$ cat src/rtl/modulo_varredura_matriz.sv
// modulo_varredura_matriz
// Column-scan driver for a 5x7 LED matrix. A prescaler sets the column
// dwell time; the pattern select is latched only at frame wrap so a
// pattern change never tears mid-frame. Outputs are registered.
// Optional build macro: SAIDA_ATIVA_BAIXA_EN inverts col/lin (active-low
// drive for common-anode/sinking drivers); fim_quadro is never inverted.
module modulo_varredura_matriz #(
    parameter int N_COL = 5,
    parameter int N_LIN = 7,
    parameter int DIV   = 50000
) (
    input  logic             clk,
    input  logic             rst,
    input  logic             en,
    input  logic [1:0]       sel_m,
    output logic [N_COL-1:0] col,
    output logic [N_LIN-1:0] lin,
    output logic             fim_quadro
);

    localparam int PW = (DIV > 1) ? $clog2(DIV) : 1;
    localparam int IW = (N_COL > 1) ? $clog2(N_COL) : 1;

    localparam logic [PW-1:0] PRESC_LAST = PW'(DIV - 1);
    localparam logic [IW-1:0] IDX_LAST   = IW'(N_COL - 1);

`ifdef SAIDA_ATIVA_BAIXA_EN
    localparam logic [N_COL-1:0] COL_IDLE = '1;
    localparam logic [N_LIN-1:0] LIN_IDLE = '1;
`else
    localparam logic [N_COL-1:0] COL_IDLE = '0;
    localparam logic [N_LIN-1:0] LIN_IDLE = '0;
`endif

    logic [PW-1:0]    presc_q, presc_d;
    logic [IW-1:0]    idx_q, idx_d;
    logic [1:0]       sel_lat_q, sel_lat_d;
    logic [N_COL-1:0] col_q, col_d;
    logic [N_LIN-1:0] lin_q, lin_d;
    logic             fim_quadro_q, fim_quadro_d;

    logic tick;
    logic wrap;

    // 7-row glyph for one column of the selected pattern (bit 0 = top row)
    function automatic logic [6:0] rom_col(input logic [1:0] sel, input logic [IW-1:0] idx);
        logic [6:0] v;
        v = '0;
        unique case (sel)
            2'b00: v = 7'h00;
            2'b01: begin
                if (idx == IW'(0) || idx == IW'(4))      v = 7'h41;
                else if (idx == IW'(1) || idx == IW'(3)) v = 7'h22;
                else if (idx == IW'(2))                  v = 7'h1C;
                else                                     v = 7'h00;
            end
            2'b10: begin
                if (idx == IW'(0) || idx == IW'(4))      v = 7'h7F;
                else if (idx == IW'(1) || idx == IW'(2) || idx == IW'(3))
                                                         v = 7'h41;
                else                                     v = 7'h00;
            end
            2'b11: begin
                if (idx <= IW'(4))                       v = 7'h7F;
                else                                     v = 7'h00;
            end
            default: v = 7'h00;
        endcase
        return v;
    endfunction

    // Dwell tick and frame wrap strobes
    always_comb begin
        tick = en && (presc_q == PRESC_LAST);
        wrap = tick && (idx_q == IDX_LAST);
    end

    // Scan state: prescaler, column index, frame-latched select
    always_comb begin
        presc_d   = presc_q;
        idx_d     = idx_q;
        sel_lat_d = sel_lat_q;
        if (en) begin
            if (tick) begin
                presc_d = '0;
                if (wrap) begin
                    idx_d     = '0;
                    sel_lat_d = sel_m;
                end else begin
                    idx_d = idx_q + IW'(1);
                end
            end else begin
                presc_d = presc_q + PW'(1);
            end
        end
    end

    // Output drive computed from current state (1-cycle registered latency)
    always_comb begin
        logic [N_COL-1:0] col_raw;
        logic [N_LIN-1:0] lin_raw;
        logic [6:0]       glyph;
        col_raw      = '0;
        lin_raw      = '0;
        glyph        = rom_col(sel_lat_q, idx_q);
        col_d        = COL_IDLE;
        lin_d        = LIN_IDLE;
        fim_quadro_d = 1'b0;
        if (en) begin
            col_raw = N_COL'(1) << idx_q;
            for (int unsigned b = 0; b < N_LIN; b++) begin
                if (b < 7) lin_raw[b] = glyph[b];
            end
`ifdef SAIDA_ATIVA_BAIXA_EN
            col_d = ~col_raw;
            lin_d = ~lin_raw;
`else
            col_d = col_raw;
            lin_d = lin_raw;
`endif
            fim_quadro_d = wrap;
        end
    end

    // State and output registers, synchronous active-high reset
    always_ff @(posedge clk) begin
        if (rst) begin
            presc_q      <= '0;
            idx_q        <= '0;
            sel_lat_q    <= 2'b00;
            col_q        <= COL_IDLE;
            lin_q        <= LIN_IDLE;
            fim_quadro_q <= 1'b0;
        end else begin
            presc_q      <= presc_d;
            idx_q        <= idx_d;
            sel_lat_q    <= sel_lat_d;
            col_q        <= col_d;
            lin_q        <= lin_d;
            fim_quadro_q <= fim_quadro_d;
        end
    end

    assign col        = col_q;
    assign lin        = lin_q;
    assign fim_quadro = fim_quadro_q;

endmodule

$ cat config.mk
export PLATFORM = asap7
export DESIGN_NAME = modulo_varredura_matriz
export DESIGN_NICKNAME = d
export VERILOG_FILES = /design/src/rtl/modulo_varredura_matriz.sv
export SDC_FILE = /design/constraint.sdc
export NUM_CORES = 1
export LEC_CHECK = 0
export ABC_AREA = 1
export BUFFER_PORTS_ARGS = -buffer_cell BUFx3_ASAP7_75t_R
export CORE_UTILIZATION = 63
export CORNER = WC
export DETAILED_ROUTE_END_ITERATION = 10
export PLACE_DENSITY = 0.88
export SETUP_SLACK_MARGIN = 5.0
export SLEW_MARGIN = 10
export SYNTH_ARGS = -nofsm -noshare
export SYNTH_HDL_FRONTEND = slang
export SYNTH_SLANG_ARGS = --single-unit
$ cat constraint.sdc
# times in ps, capacitances in fF
create_clock -name clk -period 970 [get_ports clk]
set_clock_uncertainty 15 [all_clocks]
set_input_delay 145.5 -clock clk [delete_from_list [all_inputs] [get_ports clk]]
set_output_delay 145.5 -clock clk [all_outputs]
set_load 2 [all_outputs]
; Word level (Yosys, flattened, before mapping)
; Index checks and enable logic that the tools add are counted.
[classes]
eq_ne = 8
bitwise_logic = 1
n_addsub = 2
order_cmp = 1
shifts = 1
reduce_logical = 11
mux = 9
[ops]
columns = op, count
row1 = 7-bit two-way mux, 4
row2 = 7-bit case mux with 4 select lines, 1
row3 = "16-bit by 1-bit adder with 16-bit output, second input constant", 1
row4 = "16-bit == test, second input constant", 1
row5 = 16-bit two-way mux, 1
row6 = "3-bit by 2-bit == test with 1-bit output, second input constant", 2
row7 = 6-bit two-way mux, 1
row8 = 5-bit two-way mux, 1
row9 = "1-bit by 3-bit left shift with 5-bit output, first input constant", 1
row10 = "2-bit == test, second input constant", 2
row11 = 1-bit logical OR, 4
row12 = "3-bit by 1-bit adder with 3-bit output, second input constant", 1
row13 = "3-bit by 1-bit == test with 1-bit output, second input constant", 1
row14 = "3-bit == test, second input constant", 1
row15 = "3-bit <= comparator, second input constant", 1
row16 = 3-bit zero test, 1
row17 = 3-bit two-way mux, 1
row18 = 3-bit AND reduction, 1
row19 = "2-bit by 1-bit == test with 1-bit output, second input constant", 1
row20 = 1-bit logical AND, 2
row21 = 2-bit zero test, 1
row22 = 2-bit AND reduction, 1
row23 = 2-bit OR reduction, 1
row24 = 1-bit inverter, 1
[word_totals]
out_inout_bits = 13
wordCells = 39
ff_bits = 34

; Logic depth before layout (Yosys ltp)
; Gate-level depths: netlist (run 1).
[depth]
depth_word = 6
ltp_mapped = 8

; Least setup slack after synthesis (run 1)
; OpenSTA, ideal clock, no wires.
[synth_path]
path_type = input -> register
startpoint = input en
endpoint = register presc_q[6]
path_slack_ps = 584.4
required_ps = 925.6
path_buffers = 1
stages = 7
arrival_time_ps = 341.2
path_cell_list = BUFx12f INVx8 NOR2x2 NAND2x2 NOR2x2 AOI21x1 AND3x2
[synth_via]
elab_chain_cells = 2
[synth_rtl]
columns = item, line_no
row1 = from (decl), 14  ; input logic en,
row2 = 1-bit logical AND, 74  ; tick = en && (presc_q == PRESC_LAST);
row3 = 16-bit two-way mux, 84  ; if (tick) begin
row4 = to (signal assigned), 135  ; presc_q <= presc_d;
row5 = to (decl), 35  ; logic [PW-1:0] presc_q, presc_d;
; Several ways; a longest one is shown, not always the timed one.
; A chain may end at the register's enable or synchronous reset.

; Worst setup path in the final report (run 1)
[layout_path]
startpoint = register presc_q[4]
endpoint = register presc_q[8]
[layout_via]
elab_chain_cells = 3
elab_cells_between_ends = 4
classes_between = add/sub (1) / eq/ne (1) / mux (1) / reduce/logical (1)
[layout_rtl]
columns = item, line_no
row1 = "parallel branches: the longest is 2 deep, another holds 16-bit by 1-bit adder with 16-bit output", n/a
row2 = 16-bit two-way mux *, 84
; Mark *: on every way between the ends.

==> run metrics, run 1 <==
status completed; GRT Residual Overflow 0; worst r2r src presc_q[4]; final slew viol count 0; post-synthesis cell type count 30; nets@finish 209; main combinational cell family by area after synthesis simple AND/OR/NAND/NOR gates; DP HPWL 292 um; critical path type reg -> reg; WHS Path Cells 1; leakage 0.352 uW; Compound-Gate Fraction of Synth Area 13.8%; Worst-Margin Slew 102 ps; input/output buffers 17; CTS hold repair buffers 0; clock buffer count from CTS 5; first-pass GRT wire length 630 um; worst vdd ir 755 uV; synth warn 1; share of cells above drive strength 1 34.6%; vias in the first global route 1443; busiest grt layer M3; TNS Setup 0 ps; GP Congestion 0.535; min-delay src presc_q[1]; I/O Pins 18; CP max FO 4; #FFs+latches synth 30; M4 Usage GRT 3.26%; post-DR vias/cell 6.02; Routed WL 365 um; number of routed nets with antenna violations 0; clock tree root buffer cell BUFx2; Wirelength per Cell 1.47 um; Max clock buf depth 2; Core ar. 36.9 um2; M2 GRT Util 15.2%; Fin. Hold Viols 0; Global Route M3 Usage 15.2%; Vias 1499; Post CTS Setup Buffer Count 0; total global routing track utilization 7.39%; HP Class reg -> reg; CTS tree done; syn avg cell area 0.132 um2; simple-gate area share of the yosys netlist 40.0%; die area 68.2 um2; detailed router's first-iteration violation count 22; pwr/cell area 2110 nW/um2; element type at the critical path end flip-flop; crit start category flip-flop; Post-Syn Nets 192; Worst EP required 1009 ps; Die Width 8.26 um; H-tree lvl count 2; FF-to-FF path depth 6; worst-skew pair later-pin latency 76 ps; post_cts resized 0; Adder-Cell Fraction of Synth Area 0%; Syn Std Cell Area 24.7 um2; filler cell count in the final layout 182; Final period util 39.0%; Clock Pin Slew Worst Setup and Hold Paths 48 ps; drt pass-1 iters 2; WHS 69.7 ps; final setup vio count 0; crit path DAT 418 ps; Max Cap Viol 0; RSZ-0062 raised after global routing false; Seq/Total Area, Yosys 35.4%; # DRC 0; ANT cells 0; Max Clock Freq 2640 MHz; Final min period 379 ps; clk sinks 30; Layout area overhead 12.6%; Post-Synthesis Cells 187; largest net degree at the start of global routing 11; Site Rows 22; reg2reg end presc_q[8]; Die Height 8.26 um; xor/xnor cell area share of the yosys netlist 1.30%; Initial Util 66.9%; Worst Hold Path EP presc_q[1]; r2r setup slk 591 ps; Slew HR 68.2%
## flip-flops by register name (all words and copies together) (netlist names)
signal	cells
lin	3
col	5
idx_q	3
sel_lat_q	2
presc_q	16
fim_quadro	1
## logic make-up after synthesis
group,Yosys count
AOI/OAI and AO/OA,31
buffers and inverters,38
and+or+nand+nor,86
DFF,30
xor gates and xnor gates,2
## Yosys cell counts
cell | number | share of area (%)
AND2x2 | 7 | 2.5
AND2x4 | 1 | 0.59
AND3x1 | 16 | 5.7
AND3x2 | 1 | 0.41
AO21x1 | 6 | 2.1
AOI21x1 | 9 | 4.3
AOI221x1 | 1 | 0.83
BUFx12f | 1 | 1.1
BUFx2 | 5 | 1.5
BUFx6f | 1 | 0.59
DFFHQNx1 | 30 | 35
INVx1 | 25 | 4.4
INVx2 | 4 | 0.95
INVx4 | 1 | 0.35
INVx8 | 1 | 0.59
NAND2x1 | 13 | 4.6
NAND2x2 | 6 | 3.5
NAND3x1 | 6 | 3.9
NAND3x2 | 3 | 3.5
NOR2x1 | 15 | 5.3
NOR2x2 | 10 | 5.9
NOR3x1 | 3 | 1.9
OA211x2 | 1 | 0.47
OA21x2 | 8 | 3.3
OAI21x1 | 6 | 2.8
OR2x4 | 1 | 0.47
OR3x1 | 2 | 0.71
OR4x1 | 1 | 0.41
OR5x1 | 1 | 0.47
XOR2x2 | 2 | 1.3
## worst max path at each step
stage | start | endpoint | slack [ps] | cells after the start
after floorplan | en | presc_q[6] | 584 | 7
after global placement | en | presc_q[6] | 553 | 7
after detailed placement | en | presc_q[6] | 545 | 7
after CTS | presc_q[4] | presc_q[8] | 591 | 6
after global routing | presc_q[4] | presc_q[8] | 578 | 6
final | presc_q[4] | presc_q[8] | 591 | 6
## placed cells by master, fill, tap and decap left out, types with 7 or more instances in the layout
cell	Yosys	routed
AND2x2	7	7
AOI21x1	9	9
AND3x1	16	16
DFFHQNx1	30	30
OA21x2	8	8
NOR2x1	15	15
INVx1	25	25
NOR2x2	10	10
BUFx3	0	17
NAND2x1	13	13
## area by class of cell
| class | instances | area [um2] | area share, % |
|---|---|---|---|
| well taps | 44 | 1.28 | 4.61 |
| flip-flops and latches | 30 | 8.75 | 31.5 |
| multi-input cells | 119 | 13.6 | 48.9 |
| clock buffers | 8 | 1.12 | 4.04 |
| inverters | 31 | 1.56 | 5.61 |
| repair buffers | 17 | 1.49 | 5.35 |
## where the power goes
part | switching [uW] | internal, uW | leakage, uW
sequential | 0.214 | 28.8 | 0.0760
clock | 10.1 | 17.0 | 0.0207
combinational | 1.44 | 0.863 | 0.255
## per-layer routing
metal / wire, um / up-vias
M7: 0 / -
M6: 0 / 0
M5: 8 / 0
M4: 34 / 8
M3: 186 / 69
M2: 136 / 799
M1: - / 623
## through the flow
stage	cell area [um2]	total power, uW	setup slack (ps)	util [%]	cells
2_1_floorplan	24.7	32.7	584	-	187
5_1_grt	27.8	60.1	578	75.4	249
4_1_cts	27.8	59.0	591	75.4	249
6_report	27.8	58.8	591	75.4	249
3_3_place_gp	26.7	32.9	553	72.3	241
3_5_place_dp	26.7	32.9	545	72.3	241
## critical path, cell delays in order, from the launching register on
cell      delay (ps)
DFFHQNx1         125
NOR2x2            45
NAND2x2           36
NOR2x2            38
NAND2x2           32
AND2x2            36
OA21x2            29
Note: power is estimated with default switching activity, not from simulation.
==> inputs of run 2 (changes only) <==
--- a/config.mk
+++ b/config.mk
@@ -7,10 +7,10 @@
 export LEC_CHECK = 0
 export ABC_AREA = 1
 export BUFFER_PORTS_ARGS = -buffer_cell BUFx3_ASAP7_75t_R
-export CORE_UTILIZATION = 63
+export CORE_UTILIZATION = 59
 export CORNER = WC
 export DETAILED_ROUTE_END_ITERATION = 10
-export PLACE_DENSITY = 0.88
+export PLACE_DENSITY = 0.83
 export SETUP_SLACK_MARGIN = 5.0
 export SLEW_MARGIN = 10
 export SYNTH_ARGS = -nofsm -noshare
==> constraint.sdc (replaced) <==
# times in ps, capacitances in fF
create_clock -name clk -period 380 [get_ports clk]
set_clock_uncertainty 15 [all_clocks]
set_input_delay 57 -clock clk [delete_from_list [all_inputs] [get_ports clk]]
set_output_delay 57 -clock clk [all_outputs]
set_load 2 [all_outputs]
==> run 2 against run 1 <==
Design area is 2.6% higher. Final cell count is 4.4% higher. Via count is 1.2% higher. Count of clock-buffer cells in the layout stayed put. Non-clock buffer count is 9 higher. Critical path type unchanged. Highest routed layer unchanged.
==> run metrics, run 2 (synthesized netlist as in run 1, its figures left out) <==
Die Width 8.47 um (+2.5%); CP max FO 6 (+2); M4 routed WL 38 um (+12%); Final period util 97.6% (+59 points); drt pass-1 iters 3 (+1); Final Util 71.5% (-3.9 points); Top reg by flops presc_q; TNS Setup 0 ps (unchanged); Post-Layout Inst Area 28.5 um2 (+2.6%); Max Cap Viol 0 (unchanged); crit path DAT 411 ps (-7 ps); Fin. Hold Viols 0 (unchanged); largest net degree at the start of global routing 11 (unchanged); Clock Pin Slew Worst Setup and Hold Paths 47 ps (about the same); worst-skew pair later-pin latency 75 ps (about the same); total global routing track utilization 7.25% (-0.15 points); critical path type reg -> reg; HP Class in -> reg; nets@finish 218 (+4.3%); Core ar. 39.9 um2 (+8.2%); worst vdd ir 2560 uV (+240%); Max Clock Freq 2700 MHz (+2.1%); CTS tree done; Slew HR 70.0% (+1.8 points); Routed WL 365 um (unchanged); Worst EP required 420 ps (-590 ps); status completed; final setup vio count 0 (unchanged); reg2reg end presc_q[10]; M3 WL 190 um (+2.2%); Wirelength per Cell 1.40 um (-4.2%); clock buffer count from CTS 5 (unchanged); leading cell types in the layout, fill and taps excluded 30 x DFFHQNx1, 25 x INVx1, 17 x BUFx3; DP HPWL 301 um (+3.1%); vias in the first global route 1541 (+6.8%); Vias 1517 (+1.2%); final slew viol count 0 (unchanged); die area 71.7 um2 (+5.1%); # DRC 0 (unchanged); Final min period 371 ps (-7.68 ps); clock tree root buffer cell BUFx2; I/O Pins 18 (unchanged); r2r setup slk 9 ps (-582 ps); FF-to-FF path depth 6 (unchanged); H-tree lvl count 2 (unchanged); leakage 0.365 uW (+3.6%); Post-DP Area 27.0 um2 (+1.3%); Initial Util 61.9% (-5.1 points); filler cell count in the final layout 185 (+1.6%); total power draw 150 uW (+160%); GP Congestion 0.503 (-6.1%); number of flip-flops under the largest register name 16 (unchanged); Site Rows 23 (+4.5%); RSZ-0062 raised after global routing true; post_cts resized 0 (unchanged); area occupied by multi-input gates 13.6 um2 (unchanged); worst r2r src presc_q[0]; Max clock buf depth 2 (unchanged); input/output buffers 17 (unchanged); wire length on M2 127 um (-6.6%); first-pass GRT wire length 635 um (+0.79%); Worst-Margin Slew 96.1 ps (-5.65 ps); CP endpoint presc_q[10]; pwr/cell area 5260 nW/um2 (+150%); crit start category flip-flop; Die Height 8.47 um (+2.5%); commonest non-fill, non-tap cell in the layout DFFHQNx1; Layout area overhead 15.5%; GRT Residual Overflow 0 (unchanged); clk sinks 30 (unchanged); post-DR vias/cell 5.83 (-3.1%); share of cells above drive strength 1 37.4% (+2.7 points); number of routed nets with antenna violations 0 (unchanged); Setup crit start presc_q[0]; element type at the critical path end flip-flop; Reg area 8.75 um2 (unchanged); detailed router's first-iteration violation count 32 (+45%); ANT cells 0 (unchanged)
run 2: cell types whose count changed in the layout (fill, tap and decap cells not counted), sizes merged:
cell | previous run | this run
BUF | 25 | 34
run 2: critical path, cell delays in order (launching register included):
cell,delay (ps)
DFFHQNx1,108
NOR2x2,48
NAND3x2,41
NOR2x2,36
NAND2x2,33
AND2x2,36
OA21x2,31
run 2: timing repair:
action,CTS,global route
hold buffers,3,0
endpoints found under the setup margin,0,6
endpoints found under the hold margin,4,0
setup buffers,0,2
run 2: how the worst min path moves through the flow:
stage / cells past startpoint / slack (ps) / end / start
2_1_floorplan: 2 / 59 / sel_lat_q[0] / sel_m[0]
3_3_place_gp: 1 / 71 / presc_q[1] / presc_q[1]
3_5_place_dp: 1 / 72 / presc_q[1] / presc_q[1]
4_1_cts: 3 / 15 / sel_lat_q[0] / rst
5_1_grt: 3 / 12 / sel_lat_q[0] / rst
6_report: 3 / 17 / idx_q[2] / rst
run 2: layout make-up:
type / instances / area share, %
Tap cell: 46 / 4.70
Timing Repair Buffer: 26 / 7.52
Inverter: 31 / 5.47
Sequential cell: 30 / 30.7
Multi-Input combinational cell: 119 / 47.7
Clock buffer: 8 / 3.94
run 2: report_power, final:
part	internal [uW]	switching [uW]	leakage, uW
clock network	43.4	25.8	0.0207
registers	73.6	0.565	0.0760
logic	2.51	3.86	0.268
total	120	30.2	0.365
run 2: stage by stage:
stage	hold WS [ps]	std cells	setup WS, ps
global route	12.2	260	-1.99
detailed placement	72.3	247	16.3
CTS	14.8	258	6.08
global placement	70.9	247	23.5
floorplan	59.0	187	24.6
finish	16.5	260	9.00
run 2: layer usage:
layer	share of wire (%)	GRT usage [%]
M2	35	14.3
M3	52	15.7
M4	10	3.12
M5	2.2	2.02
M6	0	0
M7	0	0
==> inputs of run 3 (changes only) <==
--- a/config.mk
+++ b/config.mk
@@ -7,7 +7,9 @@
 export LEC_CHECK = 0
 export ABC_AREA = 1
 export BUFFER_PORTS_ARGS = -buffer_cell BUFx3_ASAP7_75t_R
-export CORE_UTILIZATION = 59
+export CELL_PAD_IN_SITES_DETAIL_PLACEMENT = 0
+export CELL_PAD_IN_SITES_GLOBAL_PLACEMENT = 1
+export CORE_UTILIZATION = 47
 export CORNER = WC
 export DETAILED_ROUTE_END_ITERATION = 10
 export PLACE_DENSITY = 0.83
==> run 3 against run 2 <==
Global-route usage decreased by 1.6 points. Core utilization decreased by 14 points. Critical path depth unchanged. Largest cell class unchanged.
==> run metrics, run 3 (synthesized netlist as in run 1, its figures left out) <==
pwr/cell area 5260 nW/um2 (about the same); element type at the critical path end flip-flop; total global routing track utilization 5.67% (-1.6 points); Die Width 9.25 um (+9.2%); wire length on M2 146 um (+15%); Clock Pin Slew Worst Setup and Hold Paths 52 ps (+4 ps); nets@finish 220 (+0.92%); GP Congestion 0.544 (+8.2%); DP HPWL 288 um (-4.3%); clk sinks 30 (unchanged); worst-path cell chain NAND2x1, NOR2x2, NAND2x2, NOR2x2, AOI21x1, AND3x2; number of flip-flops under the largest register name 16 (unchanged); final setup vio count 0 (unchanged); Top reg by flops presc_q; CP max stage cell DFFHQNx1; largest net degree at the start of global routing 11 (unchanged); sw frac 20.9% (+0.73 points); worst r2r src presc_q[5]; Worst EP required 420 ps (about the same); Die Height 9.25 um (+9.2%); commonest non-fill, non-tap cell in the layout DFFHQNx1; setup slack at placement 15.7 ps (-0.554 ps); Initial Util 49.0% (-13 points); Fin. Hold Viols 0 (unchanged); worst vdd ir 2210 uV (-14%); M4 routed WL 35 um (-7.9%); status completed; M3 WL 177 um (-6.8%); Layout area overhead 16.9%; crit path DAT 401 ps (-10 ps); final slew viol count 0 (unchanged); post_cts resized 0 (unchanged); crit start category flip-flop; Setup crit start presc_q[5]; critical path type reg -> reg; Core ar. 50.4 um2 (+26%); number of routed nets with antenna violations 0 (unchanged); Vias 1517 (unchanged); filler cell count in the final layout 248 (+34%); Internal 120 uW (+0.22%); Worst-Margin Slew 93.9 ps (-2.22 ps); r2r setup slk 19 ps (+10 ps); Final period util 94.9% (-2.7 points); Flop pwr share 48.8% (-0.7 points); HP Class in -> reg; # DRC 0 (unchanged); top routing layer used M5; WHS 15.8 ps (-0.760 ps); min-delay src rst; Final min period 361 ps (-10.3 ps); Slew HR 70.7% (+0.70 points); share of cells above drive strength 1 38.0% (+0.58 points); post-DR vias/cell 5.66 (-3.0%); I/O Pins 18 (unchanged); leakage 0.368 uW (+0.86%); Wirelength per Cell 1.38 um (-1.9%); leading cell types in the layout, fill and taps excluded 30 x DFFHQNx1, 25 x INVx1, 18 x BUFx3; Max Cap Viol 0 (unchanged); GRT Residual Overflow 0 (unchanged); Post-DP Area 27.2 um2 (+0.65%); combinational share of power 4.7% (+0.3 points); input/output buffers 17 (unchanged); setup ws final 19.4 ps (+10.3 ps); CP max FO 5 (-1); H-tree lvl count 2 (unchanged); most used cell, CP NOR2x2; Site Rows 26 (+13%); clock tree root buffer cell BUFx2; die area 85.5 um2 (+19%); Post-Layout Inst Area 28.9 um2 (+1.2%); vias in the first global route 1423 (-7.7%); Clock Power Share 46.5% (+0.4 points); TNS Setup 0 ps (unchanged); detailed router's first-iteration violation count 14 (-56%); Routed WL 369 um (+1.1%); drt pass-1 iters 2 (-1); ANT cells 0 (unchanged); worst-skew pair later-pin latency 77 ps (+2 ps); first-pass GRT wire length 634 um (-0.16%); total power draw 152 uW (+1.1%); crit-path max cell delay 113 ps (+5 ps); Psw 31.7 uW (+4.8%); Max Clock Freq 2770 MHz (+2.9%); RSZ-0062 raised after global routing true; Max clock buf depth 2 (unchanged); CTS tree done; clock buffer count from CTS 5 (unchanged)
[run 3: changes by cell type in the layout (fill, tap and decap cells not counted)]
cell   before  now
BUFx3      17   18
BUFx2      14   15
[run 3: area by class of cell]
class	count	area, um2	area share (%)
Sequential cell	30	8.75	30.3
Multi-Input combinational cell	119	13.6	47.1
Clock buffer	8	1.12	3.89
Inverter	31	1.56	5.41
Tap cell	52	1.52	5.26
Timing Repair Buffer	28	2.30	7.98
[run 3: critical path, delay by kind of cell (launching register included)]
| kind | cells | cell delay, ps |
|---|---|---|
| simple gates | 5 | 171 |
| compound gates | 1 | 40 |
| flops | 1 | 113 |
[run 3: worst paths after layout]
path | end | cells past startpoint
worst max-delay path | presc_q[6] | 6
worst max register to register | presc_q[6] | 6
worst min register to register | lin[5] | 2
worst min-delay path | idx_q[2] | 3
[run 3: what timing repair did]
action                                  CTS  global route
hold endpoints to repair                  3             0
setup buffers                             0             4
endpoints found under the setup margin    0             6
hold buffers                              3             0
[run 3: layer usage]
metal  vias up  track usage [%]
M3          66             11.2
M4          11             2.55
M5           0             1.48
M6           0                0
M1         645                -
M7           -                0
M2         795             12.3
[run 3: per-stage QoR]
stage,instances,utilization [%]
floorplan,187,-
global placement,253,54.0
detailed placement,253,54.0
CTS,264,56.6
global route,268,57.2
finish,268,57.2
[run 3: power groups by stage]
stage | sequential, uW | combinational [uW] | clock (uW)
finish | 74.1 | 7.08 | 70.6
global route | 74.1 | 7.48 | 73.4
CTS | 74.2 | 6.65 | 71.2
detailed placement | 77.4 | 6.21 | 0
global placement | 77.4 | 6.14 | 0
floorplan | 77.4 | 5.54 | 0
